This run uses the ASAP7 PDK with modified .lib files. The gates' delay, capacitance and power values were changed, so the results differ from those of the original ASAP7. The other PDK files (.lef, .gds, wire RC) are unchanged.

**src/rtl/tfc_pkg.sv**
```systemverilog
// tfc_pkg: shared definitions for the traffic-light sequencer.
//   - lamp colour codes, one 3-bit field per signal head: {red, yellow, green}
//   - phase_e: state encoding, also driven unchanged on the phase output
package tfc_pkg;

    localparam logic [2:0] RED    = 3'b100;
    localparam logic [2:0] YELLOW = 3'b010;
    localparam logic [2:0] GREEN  = 3'b001;
    localparam logic [2:0] OFF    = 3'b000;

    typedef enum logic [2:0] {
        ST_ALLRED  = 3'd0,
        ST_GREEN   = 3'd1,
        ST_YELLOW  = 3'd2,
        ST_FLASH   = 3'd3,
        ST_PREEMPT = 3'd4
    } phase_e;

endpackage

```
**src/rtl/tfc_timer.sv**
```systemverilog
// tfc_timer: tick prescaler plus interval down-counter.
//   clk, rst : clock, asynchronous active-low reset
//   load     : restart the prescaler and latch a new interval from dur
//   dur      : interval length in ticks; 0 is treated as 1
//   tick     : one-clk pulse when the prescaler is at TICK_DIV-1
//   done     : tick that ends the last tick of the latched interval
module tfc_timer #(
    parameter int CNT_W    = 8,
    parameter int TICK_DIV = 1
) (
    input  logic             clk,
    input  logic             rst,
    input  logic             load,
    input  logic [CNT_W-1:0] dur,
    output logic             tick,
    output logic             done
);

    localparam int             PW        = (TICK_DIV > 1) ? $clog2(TICK_DIV) : 1;
    localparam logic [PW-1:0]  PRESC_MAX = PW'(TICK_DIV - 1);

    logic [PW-1:0]    presc;
    logic [CNT_W-1:0] remain;

    assign tick = (presc == PRESC_MAX);
    assign done = tick && (remain == CNT_W'(1));

    // NOTE: sequential state uses non-blocking assignments so every register
    // samples the pre-edge values of its neighbours.
    always_ff @(posedge clk or negedge rst) begin
        if (!rst) begin
            presc  <= '0;
            remain <= '0;
        end else if (load) begin
            presc  <= '0;
            remain <= (dur == '0) ? CNT_W'(1) : dur;
        end else if (tick) begin
            presc <= '0;
            if (remain != '0) begin
                remain <= remain - CNT_W'(1);
            end
        end else begin
            presc <= presc + PW'(1);
        end
    end

endmodule

```
**src/rtl/tfc_seq.sv**
```systemverilog
// tfc_seq: multi-lane traffic signal sequencer with flashing and preemption.
//   clk, rst     : clock, asynchronous active-low reset
//   green_dur    : per-lane green time in ticks, lane i at [i*CNT_W +: CNT_W]
//   yellow_dur   : yellow clearance time in ticks
//   allred_dur   : all-red interval in ticks
//   flash_en     : night flashing-yellow request
//   preempt_req  : emergency preemption request (level)
//   preempt_lane : lane to serve on preemption
//   lights       : registered per-lane colour, lane i at [i*3 +: 3]
//   cur_lane     : registered lane currently or last served
//   phase        : registered state encoding (tfc_pkg::phase_e)
module tfc_seq
    import tfc_pkg::*;
#(
    parameter int NUM_LANES = 4,
    parameter int CNT_W     = 8,
    parameter int TICK_DIV  = 1
) (
    input  logic                         clk,
    input  logic                         rst,
    input  logic [NUM_LANES*CNT_W-1:0]   green_dur,
    input  logic [CNT_W-1:0]             yellow_dur,
    input  logic [CNT_W-1:0]             allred_dur,
    input  logic                         flash_en,
    input  logic                         preempt_req,
    input  logic [$clog2(NUM_LANES)-1:0] preempt_lane,
    output logic [NUM_LANES*3-1:0]       lights,
    output logic [$clog2(NUM_LANES)-1:0] cur_lane,
    output logic [2:0]                   phase
);

    localparam int               LW        = $clog2(NUM_LANES);
    localparam logic [LW-1:0]    LAST_LANE = LW'(NUM_LANES - 1);
    localparam logic [CNT_W-1:0] ONE_TICK  = CNT_W'(1);

    phase_e           state, state_n;
    logic [LW-1:0]    lane, lane_n;         // lane being / last served
    logic [LW-1:0]    plane, plane_n;       // preempt lane captured at sequence start
    logic             pend_pre, pend_pre_n; // preemption waiting behind yellow/all-red
    logic             pend_fl, pend_fl_n;   // flash waiting behind yellow/all-red
    logic             yel_all, yel_all_n;   // yellow shown on every head (leaving FLASH)
    logic             flash_on, flash_on_n;
    logic             armed, armed_n;       // low until the first post-reset edge

    logic             load, tick, done;
    logic [CNT_W-1:0] load_dur;

    logic             nxt_found;
    logic [LW-1:0]    nxt_lane, cand;
    logic [CNT_W-1:0] nxt_green;
    logic             pre_active;
    logic [LW-1:0]    sel_plane;
    logic [NUM_LANES*3-1:0] lights_c;

    function automatic logic [LW-1:0] wrap_add(input logic [LW-1:0] base, input int k);
        return LW'((int'(base) + k) % NUM_LANES);
    endfunction

    tfc_timer #(
        .CNT_W    (CNT_W),
        .TICK_DIV (TICK_DIV)
    ) u_timer (
        .clk  (clk),
        .rst  (rst),
        .load (load),
        .dur  (load_dur),
        .tick (tick),
        .done (done)
    );

    // First lane after the current one with a non-zero green time; the
    // current lane itself is the last candidate, so a single active lane
    // is served repeatedly.
    always_comb begin
        nxt_found = 1'b0;
        nxt_lane  = lane;
        nxt_green = '0;
        cand      = lane;
        for (int k = 1; k <= NUM_LANES; k++) begin
            cand = wrap_add(lane, k);
            if (!nxt_found && green_dur[int'(cand)*CNT_W +: CNT_W] != '0) begin
                nxt_found = 1'b1;
                nxt_lane  = cand;
                nxt_green = green_dur[int'(cand)*CNT_W +: CNT_W];
            end
        end
    end

    always_comb begin
        // NOTE: every variable driven here is defaulted first, so no path
        // through the case can leave one unassigned and infer a latch.
        state_n    = state;
        lane_n     = lane;
        plane_n    = plane;
        pend_pre_n = pend_pre;
        pend_fl_n  = pend_fl;
        yel_all_n  = yel_all;
        flash_on_n = flash_on;
        armed_n    = 1'b1;
        load       = 1'b0;
        load_dur   = allred_dur;
        pre_active = pend_pre | preempt_req;
        sel_plane  = pend_pre ? plane : preempt_lane;

        if (!armed) begin
            // The reset all-red interval starts on the first edge after release.
            load = 1'b1;
        end else begin
            case (state)
                ST_ALLRED: begin
                    if (done) begin
                        load = 1'b1;
                        if (pre_active) begin
                            state_n    = ST_PREEMPT;
                            lane_n     = sel_plane;
                            plane_n    = sel_plane;
                            pend_pre_n = 1'b0;
                            pend_fl_n  = 1'b0;
                            load_dur   = ONE_TICK;
                        end else if (pend_fl || flash_en) begin
                            state_n    = ST_FLASH;
                            flash_on_n = 1'b1;
                            pend_fl_n  = 1'b0;
                            load_dur   = ONE_TICK;
                        end else if (nxt_found) begin
                            state_n  = ST_GREEN;
                            lane_n   = nxt_lane;
                            load_dur = nxt_green;
                        end
                        // Otherwise every lane is idle: repeat the all-red interval.
                    end else begin
                        if (preempt_req && !pend_pre) begin
                            pend_pre_n = 1'b1;
                            plane_n    = preempt_lane;
                        end
                        if (flash_en) begin
                            pend_fl_n = 1'b1;
                        end
                    end
                end

                ST_GREEN: begin
                    if (preempt_req) begin
                        load      = 1'b1;
                        pend_fl_n = 1'b0;
                        plane_n   = preempt_lane;
                        if (preempt_lane == lane) begin
                            state_n  = ST_PREEMPT;
                            load_dur = ONE_TICK;
                        end else begin
                            state_n    = ST_YELLOW;
                            pend_pre_n = 1'b1;
                            load_dur   = yellow_dur;
                        end
                    end else if (flash_en || done) begin
                        state_n   = ST_YELLOW;
                        pend_fl_n = flash_en;
                        load      = 1'b1;
                        load_dur  = yellow_dur;
                    end
                end

                ST_YELLOW: begin
                    if (preempt_req && !pend_pre) begin
                        pend_pre_n = 1'b1;
                        plane_n    = preempt_lane;
                    end
                    if (flash_en) begin
                        pend_fl_n = 1'b1;
                    end
                    if (done) begin
                        state_n   = ST_ALLRED;
                        yel_all_n = 1'b0;
                        load      = 1'b1;
                        load_dur  = allred_dur;
                    end
                end

                ST_FLASH: begin
                    if (preempt_req) begin
                        state_n    = ST_YELLOW;
                        yel_all_n  = 1'b1;
                        pend_pre_n = 1'b1;
                        plane_n    = preempt_lane;
                        load       = 1'b1;
                        load_dur   = yellow_dur;
                    end else if (!flash_en) begin
                        // Leaving flash: park on the last lane so lane 0 is next.
                        state_n  = ST_ALLRED;
                        lane_n   = LAST_LANE;
                        load     = 1'b1;
                        load_dur = allred_dur;
                    end else if (tick) begin
                        flash_on_n = ~flash_on;
                    end
                end

                ST_PREEMPT: begin
                    if (!preempt_req) begin
                        state_n  = ST_YELLOW;
                        load     = 1'b1;
                        load_dur = yellow_dur;
                    end
                end

                default: begin
                    state_n = ST_ALLRED;
                    load    = 1'b1;
                end
            endcase
        end
    end

    always_ff @(posedge clk or negedge rst) begin
        if (!rst) begin
            state    <= ST_ALLRED;
            lane     <= LAST_LANE;
            plane    <= '0;
            pend_pre <= 1'b0;
            pend_fl  <= 1'b0;
            yel_all  <= 1'b0;
            flash_on <= 1'b0;
            armed    <= 1'b0;
        end else begin
            state    <= state_n;
            lane     <= lane_n;
            plane    <= plane_n;
            pend_pre <= pend_pre_n;
            pend_fl  <= pend_fl_n;
            yel_all  <= yel_all_n;
            flash_on <= flash_on_n;
            armed    <= armed_n;
        end
    end

    // Lamp pattern for the present state; registered below.
    always_comb begin
        lights_c = '0;
        for (int i = 0; i < NUM_LANES; i++) begin
            case (state)
                ST_GREEN, ST_PREEMPT:
                    lights_c[i*3 +: 3] = (int'(lane) == i) ? GREEN : RED;
                ST_YELLOW:
                    lights_c[i*3 +: 3] = (yel_all || int'(lane) == i) ? YELLOW : RED;
                ST_FLASH:
                    lights_c[i*3 +: 3] = flash_on ? YELLOW : OFF;
                default:
                    lights_c[i*3 +: 3] = RED;
            endcase
        end
    end

    always_ff @(posedge clk or negedge rst) begin
        if (!rst) begin
            lights   <= {NUM_LANES{RED}};
            cur_lane <= LAST_LANE;
            phase    <= ST_ALLRED;
        end else begin
            lights   <= lights_c;
            cur_lane <= lane;
            phase    <= state;
        end
    end

endmodule
```
**config.mk**
```make
export PLATFORM = asap7
export DESIGN_NAME = tfc_seq
export DESIGN_NICKNAME = d
export VERILOG_FILES = /design/src/rtl/tfc_pkg.sv /design/src/rtl/tfc_timer.sv /design/src/rtl/tfc_seq.sv
export SDC_FILE = /design/constraint.sdc
export NUM_CORES = 1
export LEC_CHECK = 0
export BUFFER_PORTS_ARGS = -buffer_cell BUFx3_ASAP7_75t_R
export CAP_MARGIN = 20
export CORE_ASPECT_RATIO = 1.4
export CORE_MARGIN = 1
export CORE_UTILIZATION = 40
export CORNER = TC
export CTS_CLUSTER_DIAMETER = 30
export DETAILED_ROUTE_END_ITERATION = 8
export GPL_TIMING_DRIVEN = 0
export PLACE_DENSITY = 0.72
export SYNTH_ARGS = -nofsm -noshare
export SYNTH_HDL_FRONTEND = slang
export SYNTH_HIERARCHICAL = 1
export SYNTH_MINIMUM_KEEP_SIZE = 0
export SYNTH_SLANG_ARGS = --single-unit
export TC_NLDM_LIB_FILES = /design/modified/asap7sc7p5t_AO_RVT_TT_nldm_211120.lib /design/modified/asap7sc7p5t_INVBUF_RVT_TT_nldm_220122.lib /design/modified/asap7sc7p5t_OA_RVT_TT_nldm_211120.lib /design/modified/asap7sc7p5t_SIMPLE_RVT_TT_nldm_211120.lib /design/modified/asap7sc7p5t_SEQ_RVT_TT_nldm_220123.lib
export TNS_END_PERCENT = 5
```
**constraint.sdc**
```tcl
# times in ps, capacitances in fF
create_clock -name clk -period 1690 [get_ports clk]
set_clock_uncertainty 20 [all_clocks]
set_input_delay 253.5 -clock clk [delete_from_list [all_inputs] [get_ports clk]]
set_output_delay 253.5 -clock clk [all_outputs]
set_load 0.5 [all_outputs]
```
**asap7_excerpts/config.mk**
```make
# Excerpt of asap7/config.mk
# A value set with ?= is a default, which the design's own settings replace.
export DONT_USE_CELLS          = *x1p*_ASAP7* *xp*_ASAP7*
export DONT_USE_CELLS          += SDF* ICG*
export MIN_ROUTING_LAYER       ?= M2
export MIN_CLK_ROUTING_LAYER   ?= M4
export MAX_ROUTING_LAYER       ?= M7
```
**asap7_excerpts/tech.lef**
```lef
# Excerpt of asap7/lef/asap7_tech_1x_201209.lef
LAYER M2
  TYPE ROUTING ;
  DIRECTION HORIZONTAL ;
  WIDTH 0.018 ;
  PITCH 0.045 0.036 ;
END M2
LAYER M3
  TYPE ROUTING ;
  DIRECTION VERTICAL ;
  PITCH 0.036 ;
  WIDTH 0.018 ;
END M3
LAYER M4
  TYPE ROUTING ;
  DIRECTION HORIZONTAL ;
  PITCH 0.048 ;
  WIDTH 0.024 ;
END M4
LAYER M5
  TYPE ROUTING ;
  DIRECTION VERTICAL ;
  PITCH 0.048 ;
  WIDTH 0.024 ;
END M5
LAYER M6
  TYPE ROUTING ;
  DIRECTION HORIZONTAL ;
  PITCH 0.064 ;
  WIDTH 0.032 ;
END M6
LAYER M7
  TYPE ROUTING ;
  DIRECTION VERTICAL ;
  PITCH 0.064 ;
  WIDTH 0.032 ;
  TYPE ROUTING ;
  DIRECTION VERTICAL ;
END M7
# Excerpt of asap7/lef/asap7sc7p5t_28_R_1x_220121a.lef
SITE asap7sc7p5t
  CLASS CORE ;
  SIZE 0.054 BY 0.270 ;
END asap7sc7p5t
```
**asap7_excerpts/setRC.tcl**
```tcl
# Excerpt of asap7/setRC.tcl
# kohm/um and fF/um, for estimates until the routed wires are extracted.
set_layer_rc -layer M2 -resistance 4.62311E-02 -capacitance 1.84542E-01
set_layer_rc -layer M3 -resistance 3.63251E-02 -capacitance 1.53955E-01
set_layer_rc -layer M4 -resistance 2.03083E-02 -capacitance 1.89434E-01
set_layer_rc -layer M5 -resistance 1.93005E-02 -capacitance 1.71593E-01
set_layer_rc -layer M6 -resistance 1.18619E-02 -capacitance 1.76146E-01
set_layer_rc -layer M7 -resistance 1.25311E-02 -capacitance 1.47030E-01
set_wire_rc -signal -resistance 3.23151E-02 -capacitance 1.73323E-01
set_wire_rc -clock -resistance 5.13971E-02 -capacitance 1.44549E-01
```
**asap7_excerpts/modified/cells.lib**
```liberty
/* modified .lib (not the original values) */
/* Excerpt of the modified library that the flow read. It holds, for a selection of cell families,
   the type with the most total area after synthesis of the first run. It also covers part of the
   worst setup path after layout of the first run. Some of that path's arcs have their delay table,
   with only the index points near the path's slews and loads. Where several tables fit an arc's
   edges, the slowest sets its delay; tables that set no delay on this path are left out. The other
   tables are samples, cut to their first index points. All files have the units and conditions of
   the first. Other cells, attributes and tables are omitted. */
/* /design/modified/asap7sc7p5t_AO_RVT_TT_nldm_211120.lib (modified) */
library (asap7sc7p5t_AO_RVT_TT_nldm_211120) {
  delay_model : table_lookup;
  capacitive_load_unit (1,ff);
  leakage_power_unit : "1pW";
  time_unit : "1ps";
  voltage_unit : "1V";
  input_threshold_pct_fall : 50;
  input_threshold_pct_rise : 50;
  nom_voltage : 0.7;
  output_threshold_pct_fall : 50;
  output_threshold_pct_rise : 50;
  slew_lower_threshold_pct_fall : 10;
  slew_lower_threshold_pct_rise : 10;
  slew_upper_threshold_pct_fall : 90;
  slew_upper_threshold_pct_rise : 90;
  lu_table_template (delay_template_7x7_x1) {
    variable_1 : input_net_transition;
    variable_2 : total_output_net_capacitance;
  }
  power_lut_template (power_template_7x7_x1) {
    variable_1 : input_transition_time;
    variable_2 : total_output_net_capacitance;
  }
  cell (AO211x2_ASAP7_75t_R) {
    area : 0.23328;
    leakage_power () {
      value : 240.339;
    }
    pin (Y) {
      direction : output;
      function : "(A1 * A2) + (B) + (C)";
      internal_power () {
        related_pin : "C";
        when : "(!A1 * !A2 * !B)";
        rise_power (power_template_7x7_x1) {
          index_1 ("5, 10, 20");
          index_2 ("1.44, 2.88, 5.76");
          values ( \
            "0.222277, 0.234062, 0.246803", \
            "0.211405, 0.222861, 0.235447", \
            "0.196849, 0.204748, 0.216068" \
          );
        }
      }
    }
    pin (A1) {
      direction : input;
      capacitance : 0.606117;
      rise_capacitance : 0.596116;
      fall_capacitance : 0.606117;
    }
    pin (A2) {
      direction : input;
      capacitance : 0.571101;
      rise_capacitance : 0.566011;
      fall_capacitance : 0.571101;
    }
    pin (B) {
      direction : input;
      capacitance : 0.54949;
      rise_capacitance : 0.540312;
      fall_capacitance : 0.54949;
    }
    pin (C) {
      direction : input;
      capacitance : 0.576112;
      rise_capacitance : 0.576112;
      fall_capacitance : 0.574891;
    }
  }
  cell (AO222x2_ASAP7_75t_R) {
    area : 0.17496;
    pin (Y) {
      direction : output;
      function : "(A1 * A2) + (B1 * B2) + (C1 * C2)";
      timing () {
        related_pin : "B2";
        timing_sense : positive_unate;
        timing_type : combinational;
        when : "(A1 * !A2 * B1 * C1 * !C2)";
        cell_fall (delay_template_7x7_x1) {
          index_1 ("20, 40");
          index_2 ("1.44, 2.88");
          values ( \
            "48.4796, 53.135", \
            "53.9127, 58.5836" \
          );
        }
      }
    }
    pin (A1) {
      direction : input;
      capacitance : 0.367133;
      rise_capacitance : 0.362311;
      fall_capacitance : 0.367133;
    }
    pin (A2) {
      direction : input;
      capacitance : 0.344826;
      rise_capacitance : 0.344822;
      fall_capacitance : 0.344826;
    }
    pin (B1) {
      direction : input;
      capacitance : 0.364747;
      rise_capacitance : 0.360301;
      fall_capacitance : 0.364747;
    }
    pin (B2) {
      direction : input;
      capacitance : 0.334361;
      rise_capacitance : 0.334361;
      fall_capacitance : 0.333517;
    }
    pin (C1) {
      direction : input;
      capacitance : 0.394726;
      rise_capacitance : 0.394726;
      fall_capacitance : 0.394123;
    }
    pin (C2) {
      direction : input;
      capacitance : 0.365677;
      rise_capacitance : 0.365677;
      fall_capacitance : 0.360859;
    }
  }
}
/* /design/modified/asap7sc7p5t_INVBUF_RVT_TT_nldm_220122.lib (modified) */
library (asap7sc7p5t_INVBUF_RVT_TT_nldm_211120) {
  lu_table_template (delay_template_7x7_x1) {
    variable_1 : input_net_transition;
    variable_2 : total_output_net_capacitance;
  }
  cell (BUFx2_ASAP7_75t_R) {
    area : 0.0729;
    leakage_power () {
      value : 278.309;
    }
    pin (Y) {
      direction : output;
      function : "A";
    }
    pin (A) {
      direction : input;
      capacitance : 0.528936;
      rise_capacitance : 0.528936;
      fall_capacitance : 0.528888;
    }
  }
  cell (BUFx3_ASAP7_75t_R) {
    area : 0.08748;
    pin (Y) {
      direction : output;
      function : "A";
      timing () {
        related_pin : "A";
        timing_sense : positive_unate;
        timing_type : combinational;
        cell_rise (delay_template_7x7_x1) {
          index_1 ("5, 10");
          index_2 ("1.44, 2.88");
          values ( \
            "17.4829, 20.227", \
            "19.5031, 22.2335" \
          );
        }
      }
    }
    pin (A) {
      direction : input;
      capacitance : 0.623294;
      rise_capacitance : 0.623294;
      fall_capacitance : 0.62327;
    }
  }
  cell (INVx1_ASAP7_75t_R) {
    area : 0.04374;
    leakage_power () {
      value : 68.5528;
    }
    pin (Y) {
      direction : output;
      function : "!A";
      timing () {
        related_pin : "A";
        timing_sense : negative_unate;
        timing_type : combinational;
        cell_rise (delay_template_7x7_x1) {
          index_1 ("5, 10");
          index_2 ("0.72, 1.44");
          values ( \
            "7.87415, 11.219", \
            "9.91727, 13.2421" \
          );
        }
      }
    }
    pin (A) {
      direction : input;
      capacitance : 0.508341;
      rise_capacitance : 0.508341;
      fall_capacitance : 0.508111;
    }
  }
}
/* /design/modified/asap7sc7p5t_OA_RVT_TT_nldm_211120.lib (modified) */
library (asap7sc7p5t_OA_RVT_TT_nldm_211120) {
  lu_table_template (delay_template_7x7_x1) {
    variable_1 : input_net_transition;
    variable_2 : total_output_net_capacitance;
  }
  cell (OA211x2_ASAP7_75t_R) {
    area : 0.11664;
    pin (Y) {
      direction : output;
      function : "(A1 * B * C) + (A2 * B * C)";
      timing () {
        related_pin : "B";
        timing_sense : positive_unate;
        timing_type : combinational;
        when : "(A1 * A2 * C)";
        cell_fall (delay_template_7x7_x1) {
          index_1 ("10, 20");
          index_2 ("1.44, 2.88, 5.76");
          values ( \
            "46.0442, 51.0976, 59.0854", \
            "50.1698, 55.1987, 63.2406" \
          );
        }
      }
    }
    pin (A1) {
      direction : input;
      capacitance : 0.327022;
      rise_capacitance : 0.323692;
      fall_capacitance : 0.327022;
    }
    pin (A2) {
      direction : input;
      capacitance : 0.346328;
      rise_capacitance : 0.346156;
      fall_capacitance : 0.346328;
    }
    pin (B) {
      direction : input;
      capacitance : 0.263854;
      rise_capacitance : 0.263854;
      fall_capacitance : 0.259658;
    }
    pin (C) {
      direction : input;
      capacitance : 0.270984;
      rise_capacitance : 0.270984;
      fall_capacitance : 0.265224;
    }
  }
  cell (OA21x2_ASAP7_75t_R) {
    area : 0.10206;
    leakage_power () {
      value : 307.632;
    }
    pin (Y) {
      direction : output;
      function : "(A1 * B) + (A2 * B)";
    }
    pin (A1) {
      direction : input;
      capacitance : 0.371638;
      rise_capacitance : 0.366587;
      fall_capacitance : 0.371638;
    }
    pin (A2) {
      direction : input;
      capacitance : 0.391877;
      rise_capacitance : 0.391229;
      fall_capacitance : 0.391877;
    }
    pin (B) {
      direction : input;
      capacitance : 0.383678;
      rise_capacitance : 0.383678;
      fall_capacitance : 0.378624;
    }
  }
}
/* /design/modified/asap7sc7p5t_SIMPLE_RVT_TT_nldm_211120.lib (modified) */
library (asap7sc7p5t_SIMPLE_RVT_TT_nldm_211120) {
  lu_table_template (delay_template_7x7_x1) {
    variable_1 : input_net_transition;
    variable_2 : total_output_net_capacitance;
  }
  power_lut_template (power_template_7x7_x1) {
    variable_1 : input_transition_time;
    variable_2 : total_output_net_capacitance;
  }
  cell (AND2x2_ASAP7_75t_R) {
    area : 0.08748;
    leakage_power () {
      value : 215.692;
    }
    pin (Y) {
      direction : output;
      function : "(A * B)";
      internal_power () {
        related_pin : "B";
        rise_power (power_template_7x7_x1) {
          index_1 ("5, 10");
          index_2 ("1.44, 2.88, 5.76");
          values ( \
            "0.21712, 0.22695, 0.237015", \
            "0.212927, 0.222648, 0.232944" \
          );
        }
      }
    }
    pin (A) {
      direction : input;
      capacitance : 0.386661;
      rise_capacitance : 0.386661;
      fall_capacitance : 0.376082;
    }
    pin (B) {
      direction : input;
      capacitance : 0.421058;
      rise_capacitance : 0.42082;
      fall_capacitance : 0.421058;
    }
  }
  cell (AND4x1_ASAP7_75t_R) {
    area : 0.10206;
    pin (Y) {
      direction : output;
      function : "(A * B * C * D)";
      timing () {
        related_pin : "C";
        timing_sense : positive_unate;
        timing_type : combinational;
        cell_fall (delay_template_7x7_x1) {
          index_1 ("5, 10");
          index_2 ("2.88, 5.76");
          values ( \
            "26.6218, 37.5214", \
            "28.6913, 39.5744" \
          );
        }
      }
    }
    pin (A) {
      direction : input;
      capacitance : 0.475696;
      rise_capacitance : 0.47477;
      fall_capacitance : 0.475696;
    }
    pin (B) {
      direction : input;
      capacitance : 0.442017;
      rise_capacitance : 0.442017;
      fall_capacitance : 0.432935;
    }
    pin (C) {
      direction : input;
      capacitance : 0.439443;
      rise_capacitance : 0.439443;
      fall_capacitance : 0.428872;
    }
    pin (D) {
      direction : input;
      capacitance : 0.454223;
      rise_capacitance : 0.454223;
      fall_capacitance : 0.443842;
    }
  }
  cell (NAND2x1_ASAP7_75t_R) {
    area : 0.08748;
    leakage_power () {
      value : 184.296;
    }
    pin (Y) {
      direction : output;
      function : "(!A) + (!B)";
      timing () {
        related_pin : "B";
        timing_sense : negative_unate;
        timing_type : combinational;
        cell_fall (delay_template_7x7_x1) {
          index_1 ("5, 10, 20");
          index_2 ("0.72, 1.44, 2.88");
          values ( \
            "9.71823, 12.9031, 19.1036", \
            "12.1342, 15.309, 21.4776", \
            "15.2215, 19.5321, 26.4411" \
          );
        }
      }
    }
    pin (A) {
      direction : input;
      capacitance : 0.901067;
      rise_capacitance : 0.901067;
      fall_capacitance : 0.868114;
    }
    pin (B) {
      direction : input;
      capacitance : 0.901201;
      rise_capacitance : 0.899847;
      fall_capacitance : 0.901201;
    }
  }
  cell (NOR2x1_ASAP7_75t_R) {
    area : 0.08748;
    leakage_power () {
      value : 111.605;
    }
    pin (Y) {
      direction : output;
      function : "(!A * !B)";
      timing () {
        related_pin : "A";
        timing_sense : negative_unate;
        timing_type : combinational;
        cell_rise (delay_template_7x7_x1) {
          index_1 ("5, 10");
          index_2 ("0.72, 1.44");
          values ( \
            "12.2499, 15.953", \
            "14.2345, 17.9669" \
          );
        }
      }
    }
    pin (A) {
      direction : input;
      capacitance : 0.680925;
      rise_capacitance : 0.655345;
      fall_capacitance : 0.680925;
    }
    pin (B) {
      direction : input;
      capacitance : 0.691682;
      rise_capacitance : 0.691682;
      fall_capacitance : 0.690003;
    }
  }
  cell (OR4x1_ASAP7_75t_R) {
    area : 0.10206;
    leakage_power () {
      value : 103.927;
    }
    pin (Y) {
      direction : output;
      function : "(A) + (B) + (C) + (D)";
      timing () {
        related_pin : "D";
        timing_sense : positive_unate;
        timing_type : combinational;
        cell_fall (delay_template_7x7_x1) {
          index_1 ("5, 10, 20");
          index_2 ("0.72, 1.44, 2.88");
          values ( \
            "36.3073, 40.3374, 46.8703", \
            "37.3078, 41.3254, 47.8573", \
            "39.1535, 43.1918, 49.723" \
          );
        }
      }
    }
    pin (A) {
      direction : input;
      capacitance : 0.488864;
      rise_capacitance : 0.488864;
      fall_capacitance : 0.485848;
    }
    pin (B) {
      direction : input;
      capacitance : 0.452521;
      rise_capacitance : 0.443681;
      fall_capacitance : 0.452521;
    }
    pin (C) {
      direction : input;
      capacitance : 0.449177;
      rise_capacitance : 0.440364;
      fall_capacitance : 0.449177;
    }
    pin (D) {
      direction : input;
      capacitance : 0.46513;
      rise_capacitance : 0.454929;
      fall_capacitance : 0.46513;
    }
  }
  cell (TIEHIx1_ASAP7_75t_R) {
    area : 0.04374;
    leakage_power () {
      value : 1.73613;
    }
    pin (H) {
      direction : output;
      function : "1";
    }
  }
  cell (XOR2x2_ASAP7_75t_R) {
    area : 0.16038;
    leakage_power () {
      value : 332.62;
    }
    pin (Y) {
      direction : output;
      function : "(A * !B) + (!A * B)";
      timing () {
        related_pin : "A";
        timing_sense : positive_unate;
        timing_type : combinational;
        when : "!B";
        cell_rise (delay_template_7x7_x1) {
          index_1 ("5, 10");
          index_2 ("1.44, 2.88, 5.76");
          values ( \
            "24.4132, 28.5535, 35.6494", \
            "25.6916, 29.8292, 36.9249" \
          );
        }
      }
    }
    pin (A) {
      direction : input;
      capacitance : 0.745878;
      rise_capacitance : 0.679709;
      fall_capacitance : 0.745878;
    }
    pin (B) {
      direction : input;
      capacitance : 0.787345;
      rise_capacitance : 0.787345;
      fall_capacitance : 0.781113;
    }
  }
}
/* /design/modified/asap7sc7p5t_SEQ_RVT_TT_nldm_220123.lib (modified) */
library (asap7sc7p5t_SEQ_RVT_TT_nldm_220123) {
  lu_table_template (delay_template_7x7) {
    variable_1 : input_net_transition;
    variable_2 : total_output_net_capacitance;
  }
  power_lut_template (passive_power_template_7x1) {
    variable_1 : input_transition_time;
  }
  cell (DFFASRHQNx1_ASAP7_75t_R) {
    area : 0.37908;
    leakage_power () {
      value : 686.761;
    }
    pin (QN) {
      direction : output;
      function : "IQN";
      timing () {
        related_pin : "CLK";
        timing_sense : non_unate;
        timing_type : rising_edge;
        cell_rise (delay_template_7x7) {
          index_1 ("5, 10");
          index_2 ("0.72, 1.44, 2.88");
          values ( \
            "58.9789, 64.9435, 74.7518", \
            "60.9623, 66.9249, 76.74" \
          );
        }
      }
    }
    pin (CLK) {
      direction : input;
      capacitance : 0.449012;
      rise_capacitance : 0.449012;
      fall_capacitance : 0.447263;
      internal_power () {
        when : "(!D * !RESETN * !SETN * !QN)";
        rise_power (passive_power_template_7x1) {
          index_1 ("5, 10");
          values ( \
            "0.38717, 0.382957" \
          );
        }
      }
    }
    pin (D) {
      direction : input;
      capacitance : 0.544829;
      rise_capacitance : 0.544829;
      fall_capacitance : 0.541992;
    }
    pin (RESETN) {
      direction : input;
      capacitance : 0.717596;
      rise_capacitance : 0.717596;
      fall_capacitance : 0.715204;
    }
    pin (SETN) {
      direction : input;
      capacitance : 1.04707;
      rise_capacitance : 1.04492;
      fall_capacitance : 1.04707;
    }
    ff (IQN,IQNN) {
      clear : "!SETN";
      clocked_on : "CLK";
      next_state : "!D";
      preset : "!RESETN";
    }
  }
}
```
Results with the modified .lib:
### The excerpt's cells in the synthesized netlist of the first run

Cells by type:

| library cell | number | total area (µm²) |
|---|---|---|
| DFFASRHQNx1 | 37 | 14.026 |
| AO211x2 | 38 | 8.865 |
| AND2x2 | 57 | 4.986 |
| BUFx2 | 48 | 3.499 |
| NAND2x1 | 34 | 2.974 |
| INVx1 | 49 | 2.143 |
| OA21x2 | 19 | 1.939 |
| OA211x2 | 16 | 1.866 |
| AND4x1 | 18 | 1.837 |
| NOR2x1 | 13 | 1.137 |
| OR4x1 | 11 | 1.123 |
| BUFx3 | 11 | 0.962 |
| AO222x2 | 2 | 0.350 |
| XOR2x2 | 2 | 0.321 |
| TIEHIx1 | 2 | 0.087 |
| types not in the excerpt (25) | 189 | 22.920 |
| all cells | 546 | 69.036 |

### Slew, load and delay along the final worst setup path of the first run

Extracted parasitics: loads include the wires, and delays are computed at the effective capacitance, not at the whole load.

| launch | value |
|---|---|
| path type | input port to flip-flop |
| arrival at the input port | 253.5 ps |

Arc by arc:

| library cell | pins | transitions | wire delay to the input (ps) | input transition (ps) | fanout | load capacitance (fF) | arc delay (ps) | arrival at the output (ps) |
|---|---|---|---|---|---|---|---|---|
| BUFx3 | A to Y | rise to rise | 0.0 | 0.1 | 3 | 2.37 | 17.2 | 270.8 |
| NAND2x1 | B to Y | rise to fall | 0.1 | 13.1 | 2 | 0.62 | 12.6 | 283.5 |
| OA211x2 | B to Y | fall to fall | 0.0 | 13.2 | 1 | 0.74 | 44.9 | 328.4 |
| AO21x1 | B to Y | fall to fall | 0.1 | 17.0 | 3 | 2.76 | 33.0 | 361.5 |
| AND2x2 | A to Y | fall to fall | 0.5 | 25.5 | 1 | 0.66 | 29.4 | 391.4 |
| AND4x1 | C to Y | fall to fall | 0.1 | 8.8 | 5 | 3.11 | 28.9 | 420.4 |
| BUFx2 | A to Y | fall to fall | 0.5 | 29.2 | 10 | 7.01 | 41.9 | 462.8 |
| AND4x1 | A to Y | fall to fall | 0.4 | 33.9 | 1 | 0.52 | 25.0 | 488.2 |
| OR4x1 | B to Y | fall to fall | 0.0 | 9.6 | 1 | 1.76 | 40.3 | 528.4 |
| AO222x2 | B2 to Y | fall to fall | 0.5 | 21.8 | 1 | 1.37 | 48.7 | 577.6 |
| BUFx6f | A to Y | fall to fall | 0.1 | 16.0 | 2 | 1.06 | 21.0 | 598.7 |
| OR4x1 | D to Y | fall to fall | 0.1 | 6.8 | 1 | 0.49 | 35.4 | 634.2 |
| OR5x1 | E to Y | fall to fall | 0.0 | 12.0 | 1 | 0.72 | 46.4 | 680.6 |
| AOI21x1 | A2 to Y | fall to rise | 0.1 | 15.7 | 1 | 0.64 | 13.3 | 694.0 |

| end of the path | value |
|---|---|
| data arrival time | 694.1 ps |
| required time | 1715.2 ps |
| path slack | 1021.1 ps |

Results with the modified .lib:
==> flow_summary.json, run 1 <==
{
  "synth_xor_area_share_pct": 0.697,
  "required_ps": 1715,
  "power.density_nw_per_um2": 4000,
  "cts_sinks": 37,
  "areaGrowthSynthToFinish_pct": 17.3,
  "coreArea_sq_um": 170,
  "dp_hpwl_um": 1400,
  "slowest_delay_ps": 49,
  "cp_max_fo": 10,
  "yosys.area_share.simple_pct": 23.7,
  "grt_pass1_wl_um": 2620,
  "synth_flop_cell": "DFFASRHQNx1",
  "netlist_top_cells_count": "57 x AND2x2, 49 x INVx1, 48 x BUFx2, 38 x AO211x2, 38 x AO21x1",
  "synth-async-reset-ratio_pct": 100,
  "layout_setup_ws_ps": 1021,
  "grt.total_usage_pct": 8.90,
  "fin_nets": 713,
  "tns_ps": 0,
  "yosysMostFrequentCell": "AND2x2",
  "tightest_slew_ps": 137,
  "startpoint_type": "primary input",
  "die_area_sq_um": 230,
  "htree_levels": 2,
  "final_core_util_pct": 47.5,
  "portBuffers": 69,
  "synthDistinctLibCells": 40,
  "worstPathArrival_ps": 694,
  "cts_tree": "built",
  "peakVddDrop_mv": 1.47,
  "stdcell_area_sq_um": 81.0,
  "synth_comb_area_leader": "compound AO/OA/AOI/OAI gates",
  "post_cts.repair.setup_buffers": 0,
  "p_leak_nw": 99.9,
  "ios": 71,
  "drc": 0,
  "relSlewSlack_pct": 57.1,
  "clockRootBuffer": "BUFx4",
  "grt_pass1_vias": 5362,
  "die_h_um": 17.5,
  "rsz0062_at_grt": "false",
  "finalCritPeriodShare_pct": 39.6,
  "synth-seq-area-share_pct": 20.3,
  "fmax_mhz": 1500,
  "first_iter_violations": 199,
  "cts_hold_buf": 0,
  "path_clk_slew_ps": 28,
  "vias": 5582,
  "layout_min_cycle_time_ps": 669,
  "drv_slew": 0,
  "yosysWarnings": 33,
  "cp_slowest_cell": "AO222x2",
  "synth_cells": 546,
  "synth_compound_area_share_pct": 43.4,
  "n_antenna_cell": 0,
  "grt_max_degree": 38,
  "routed_wl_um": 1670,
  "syn_area_per_cell_sq_um": 0.126,
  "yosys.area.top_type": "DFFASRHQNx1",
  "avgRoutedWirePerCell_um": 2.16,
  "hp-class": "reg -> reg",
  "pre_cts_ws_ps": 953,
  "drtAntennaViolNets": 0,
  "gp_congestion": 0.561,
  "core.rowCount": 57,
  "cap_viol_max_count": 0,
  "drive_gt1_share_pct": 45.5,
  "numCtsBuffers": 5,
  "hold_viol": 0,
  "initial_utilization_pct": 40.5,
  "status": "finished, final reports clean",
  "synth_top_area_share_pct": 20.3,
  "synth_seq_cells": 37,
  "clockBufferDepth": 2,
  "worstPathCellList": "BUFx3 -> NAND2x1 -> OA211x2 -> AO21x1 -> AND2x2 -> AND4x1 -> BUFx2 -> AND4x1 -> OR4x1 -> AO222x2 -> BUFx6f -> OR4x1 -> OR5x1 -> AOI21x1",
  "viasPerCell": 7.21,
  "critical_path_class": "in -> reg",
  "cts_resized": 0,
  "dr.pass1.iters": 4,
  "ys_top_cells_by_area": "DFFASRHQNx1 20%, AO211x2 13%, AND2x2 7.2%, BUFx2 5.1%, AO21x1 4.8%",
  "crit_path_end_kind": "flip-flop",
  "synth_area_sq_um": 69.0,
  "grt_overflow": 0,
  "dpl_cell_area_sq_um": 80.0,
  "synth_adder_area_share_pct": 0,
  "setup_viol_count_final": 0,
  "clock_latency_ps": 66,
  "die_x_um": 13.1
}
cell usage in the layout (no fill, tap or decap), types with 4 or more instances in the layout:
cell / synthesis / final
AND4x1: 18 / 18
AND3x1: 14 / 14
AOI21x1: 24 / 24
AND2x2: 57 / 57
OA21x2: 19 / 19
OA22x2: 5 / 5
AO221x1: 14 / 14
DFFASRHQNx1: 37 / 37
BUFx3: 11 / 80
AO211x2: 38 / 38
OR2x2: 7 / 7
OR5x1: 4 / 4
AOI211x1: 12 / 12
INVx1: 49 / 49
BUFx6f: 4 / 4
AO32x1: 9 / 9
BUFx2: 48 / 48
NAND2x1: 34 / 34
TIEHIx1: 2 / 39
AOI22x1: 7 / 7
AO31x2: 5 / 5
NOR2x1: 13 / 13
OAI21x1: 6 / 6
AND5x1: 5 / 5
OA211x2: 16 / 16
OR4x1: 11 / 11
AO21x1: 38 / 38
AO22x1: 13 / 13
OR3x1: 11 / 11
BUFx4: 0 / 5
routing by layer:
| metal | up-vias | global-route usage [%] | part of all wire [%] | wire (um) |
|---|---|---|---|---|
| M1 | 2179 | - | - | - |
| M2 | 2976 | 17.1 | 31 | 518 |
| M3 | 371 | 20.9 | 56 | 939 |
| M4 | 56 | 1.79 | 8.3 | 139 |
| M5 | 0 | 2.85 | 4.4 | 73 |
| M6 | 0 | 0 | 0 | 0 |
| M7 | - | 0 | 0 | 0 |
worst paths after layout:
path / start / end / slack [ps] / depth (start not counted)
worst max-delay path: green_dur[23] / u_timer/remain[0] / 1021 / 14
worst min-delay path: pend_pre / pend_pre / 72 / 2
worst max register to register: lane[0] / u_timer/remain[0] / 1074 / 14
worst min register to register: pend_pre / pend_pre / 72 / 2
max in group asynchronous: rst / lights[2] / 1395 / 1
min in group asynchronous: rst / u_timer/remain[3] / 177 / 1
per-stage QoR:
stage	hold WS (ps)	instances	total power [mW]
CTS	70.6	774	0.323
global route	75.2	774	0.334
finish	71.8	774	0.324
floorplan	65.3	583	0.261
detailed placement	71.2	766	0.300
global placement	69.5	766	0.297
power by group:
group          leakage, nW  total [mW]  internal (mW)  switching (mW)
Combinational         82.2       0.232          0.145          0.0866
Clock                 2.47      0.0237         0.0145         0.00923
Sequential            15.2      0.0682         0.0597         0.00854
state kept, by name, indices dropped and copies added, names as in the netlist, 2 cells and up:
register	cells
cur_lane	2
plane	2
lane	2
u_timer/remain	8
state	3
phase	3
lights	12
layout make-up:
| class | instances | area (sq um) |
|---|---|---|
| Multi-Input combinational cell | 390 | 46.8 |
| Inverter | 51 | 2.29 |
| Tie cell | 39 | 1.71 |
| Timing Repair Buffer | 69 | 6.04 |
| Buffer | 66 | 5.83 |
| Fill cell | 881 | 89.4 |
| Clock inverter | 2 | 0.146 |
| Sequential cell | 37 | 14.0 |
| Tap cell | 114 | 3.32 |
| Clock buffer | 6 | 0.831 |
cells by family after synthesis:
family | count (synthesis)
other cells | 2
compound gates | 210
simple gates | 177
flops | 37
buf+inv | 117
xor+xnor | 3
critical path: cells and delay by family:
kind	cells	cell delay, ps
simple gates	7	218
compound gates	4	140
buf+inv	3	80
(Power assumes the default switching activity.)
==> run 2, diff against run 1 <==
--- a/config.mk
+++ b/config.mk
@@ -14,7 +14,7 @@
 export CTS_CLUSTER_DIAMETER = 30
 export DETAILED_ROUTE_END_ITERATION = 8
 export GPL_TIMING_DRIVEN = 0
-export PLACE_DENSITY = 0.72
+export PLACE_DENSITY = 0.74
 export SYNTH_ARGS = -nofsm -noshare
 export SYNTH_HDL_FRONTEND = slang
 export SYNTH_HIERARCHICAL = 1
==> constraint.sdc (replaced) <==
# times in ps, capacitances in fF
create_clock -name clk -period 615 [get_ports clk]
set_clock_uncertainty 20 [all_clocks]
set_input_delay 92.25 -clock clk [delete_from_list [all_inputs] [get_ports clk]]
set_output_delay 92.25 -clock clk [all_outputs]
set_load 0.5 [all_outputs]
Results with the modified .lib:
==> run 2 against run 1 <==
Net effect:
- wire length rose by 0.96%
- power grew to 2.7 times the previous value
- highest routed layer unchanged
- register-to-register slack got worse by 1100 ps
- critical path depth increased by 1
- worst setup slack worse by 1000 ps
- cell area about the same
- flip-flop and latch count stayed put
- combinational power rose to 2.8 times the previous value
- first-iteration DRC count down 27%
- sequential power rose to 2.8 times the previous value
- critical endpoint unchanged
- cell count grew 0.26%
- non-clock buffer count grew 2
==> flow_summary.json, run 2 (same netlist as run 1, synthesis figures left out) <==
{
  "peakVddDrop_mv": 4.09,
  "whs_ps": 14.4,
  "avgRoutedWirePerCell_um": 2.17,
  "startpoint_type": "flip-flop",
  "gp_congestion": 0.558,
  "n_antenna_cell": 0,
  "grt.total_usage_pct": 8.99,
  "p_leak_nw": 99.8,
  "final_cell_mix": "85 x BUFx3, 57 x AND2x2, 48 x INVx1, 45 x BUFx2, 39 x TIEHIx1",
  "regMostFlops": "lights",
  "path_clk_slew_ps": 30,
  "cts_tree": "built",
  "clockBufferDepth": 2,
  "tightest_slew_ps": 146,
  "drive_gt1_share_pct": 45.8,
  "reg_top3": "lights: 12 flops, u_timer/remain: 8 flops",
  "p_sw_share_pct": 32.7,
  "viasPerCell": 7.26,
  "cts_sinks": 37,
  "clockRootBuffer": "BUFx4",
  "r2r_slack_ps": 14,
  "fmax_mhz": 1660,
  "final_core_util_pct": 47.5,
  "switchingPower_uw": 288,
  "numCtsBuffers": 5,
  "r2r-end": "u_timer/remain[0]",
  "internal-power_uw": 592,
  "rsz0062_at_grt": "false",
  "timing.rr.start": "lane[1]",
  "crit_path_end_kind": "flip-flop",
  "cts_hold_buf": 0,
  "stdcell_count": 776,
  "die_area_sq_um": 230,
  "power_frac_comb_pct": 73.0,
  "initial_utilization_pct": 40.5,
  "dr.pass1.iters": 4,
  "pre_cts_ws_ps": 7.84,
  "cp_max_fo": 10,
  "hp-class": "in -> async",
  "p_clk_share_pct": 5.7,
  "worstPathArrival_ps": 627,
  "layout_min_cycle_time_ps": 601,
  "layout_setup_ws_ps": 14.0,
  "htree_levels": 2,
  "grt_max_degree": 38,
  "reg2reg_depth": 15,
  "die_x_um": 13.1,
  "cap_viol_max_count": 0,
  "drv_slew": 0,
  "largest_register_ffs": 12,
  "first_iter_violations": 145,
  "vias": 5636,
  "drc": 0,
  "power.density_nw_per_um2": 10900,
  "nFillCells": 886,
  "seqPwrFrac_pct": 21.3,
  "clock_latency_ps": 67,
  "die_h_um": 17.5,
  "hold_viol": 0,
  "grt_pass1_wl_um": 2650,
  "ios": 71,
  "required_ps": 641,
  "coreArea_sq_um": 170,
  "portBuffers": 69,
  "routed_wl_um": 1690,
  "relSlewSlack_pct": 54.3,
  "areaGrowthSynthToFinish_pct": 17.3,
  "placedCellCount": 766,
  "drtAntennaViolNets": 0,
  "tns_ps": 0,
  "grt_overflow": 0,
  "status": "finished, final reports clean",
  "fin_nets": 715,
  "dp_hpwl_um": 1400,
  "grt_pass1_vias": 5385,
  "layout.cells.most_common": "BUFx3",
  "finalCritPeriodShare_pct": 97.7,
  "core.rowCount": 57,
  "critical_path_class": "reg -> reg",
  "setup_viol_count_final": 0
}
run 2: per-layer routing:
layer  GRT usage [%]  vias up  part of all wire [%]  wire [um]
M7                 0        -                     0          0
M6                 0        0                     0          0
M5              2.57        0                   3.5         59
M4              1.98       66                   8.7        147
M3              21.3      353                    57        958
M2              17.2     3034                    31        521
M1                 -     2183                     -          -
run 2: layout make-up:
cell class                      count  area [sq um]  share of cell area, %
Timing Repair Buffer               71          6.21                   7.67
Clock buffer                        5         0.510                  0.630
Clock inverter                      3         0.248                  0.306
Inverter                           51          2.30                   2.84
Tie cell                           39          1.71                   2.11
Multi-Input combinational cell    390          46.8                   57.8
Buffer                             66          5.88                   7.25
Sequential cell                    37          14.0                   17.3
Tap cell                          114          3.32                   4.10
run 2: timing repair:
item | 4_1_cts | 5_1_grt
setup buffers | 0 | 2
endpoints found under the setup margin | 0 | 1
resized for setup | 0 | 4
run 2: critical path: stages, from the launching register on:
cell and delay, ps:
DFFASRHQNx1 82, BUFx12f 33, BUFx3 32, AND2x2 30, AOI211x1 17, NOR2x1 27
OR3x1 32, OR4x1 45, BUFx6f 29, AND3x1 21, OR4x1 39, AO222x2 48
BUFx6f 21, OR4x1 36, OR5x1 47, AOI21x1 14
run 2: how the worst max path moves through the flow:
stage	from	end	slack (ps)	depth (start not counted)
after CTS	lane[0]	u_timer/remain[0]	3	14
after floorplan	lane[1]	u_timer/remain[0]	61	15
after global routing	lane[1]	u_timer/remain[0]	6	15
final	lane[1]	u_timer/remain[0]	14	15
after global placement	lane[0]	u_timer/remain[0]	10	14
after detailed placement	lane[0]	u_timer/remain[0]	8	14
run 2: power by group through the flow:
stage / Clock (mW) / Combinational [mW] / Sequential (mW)
finish: 0.0498 / 0.643 / 0.188
global route: 0.0528 / 0.665 / 0.190
CTS: 0.0505 / 0.634 / 0.188
detailed placement: 0 / 0.633 / 0.191
global placement: 0 / 0.625 / 0.190
floorplan: 0 / 0.531 / 0.187
run 2: stage by stage:
step	instance area (sq um)	total power [mW]
4_1_cts	80.8	0.873
6_report	81.0	0.880
2_1_floorplan	70.7	0.718
3_5_place_dp	80.0	0.824
3_3_place_gp	80.0	0.816
5_1_grt	81.0	0.908
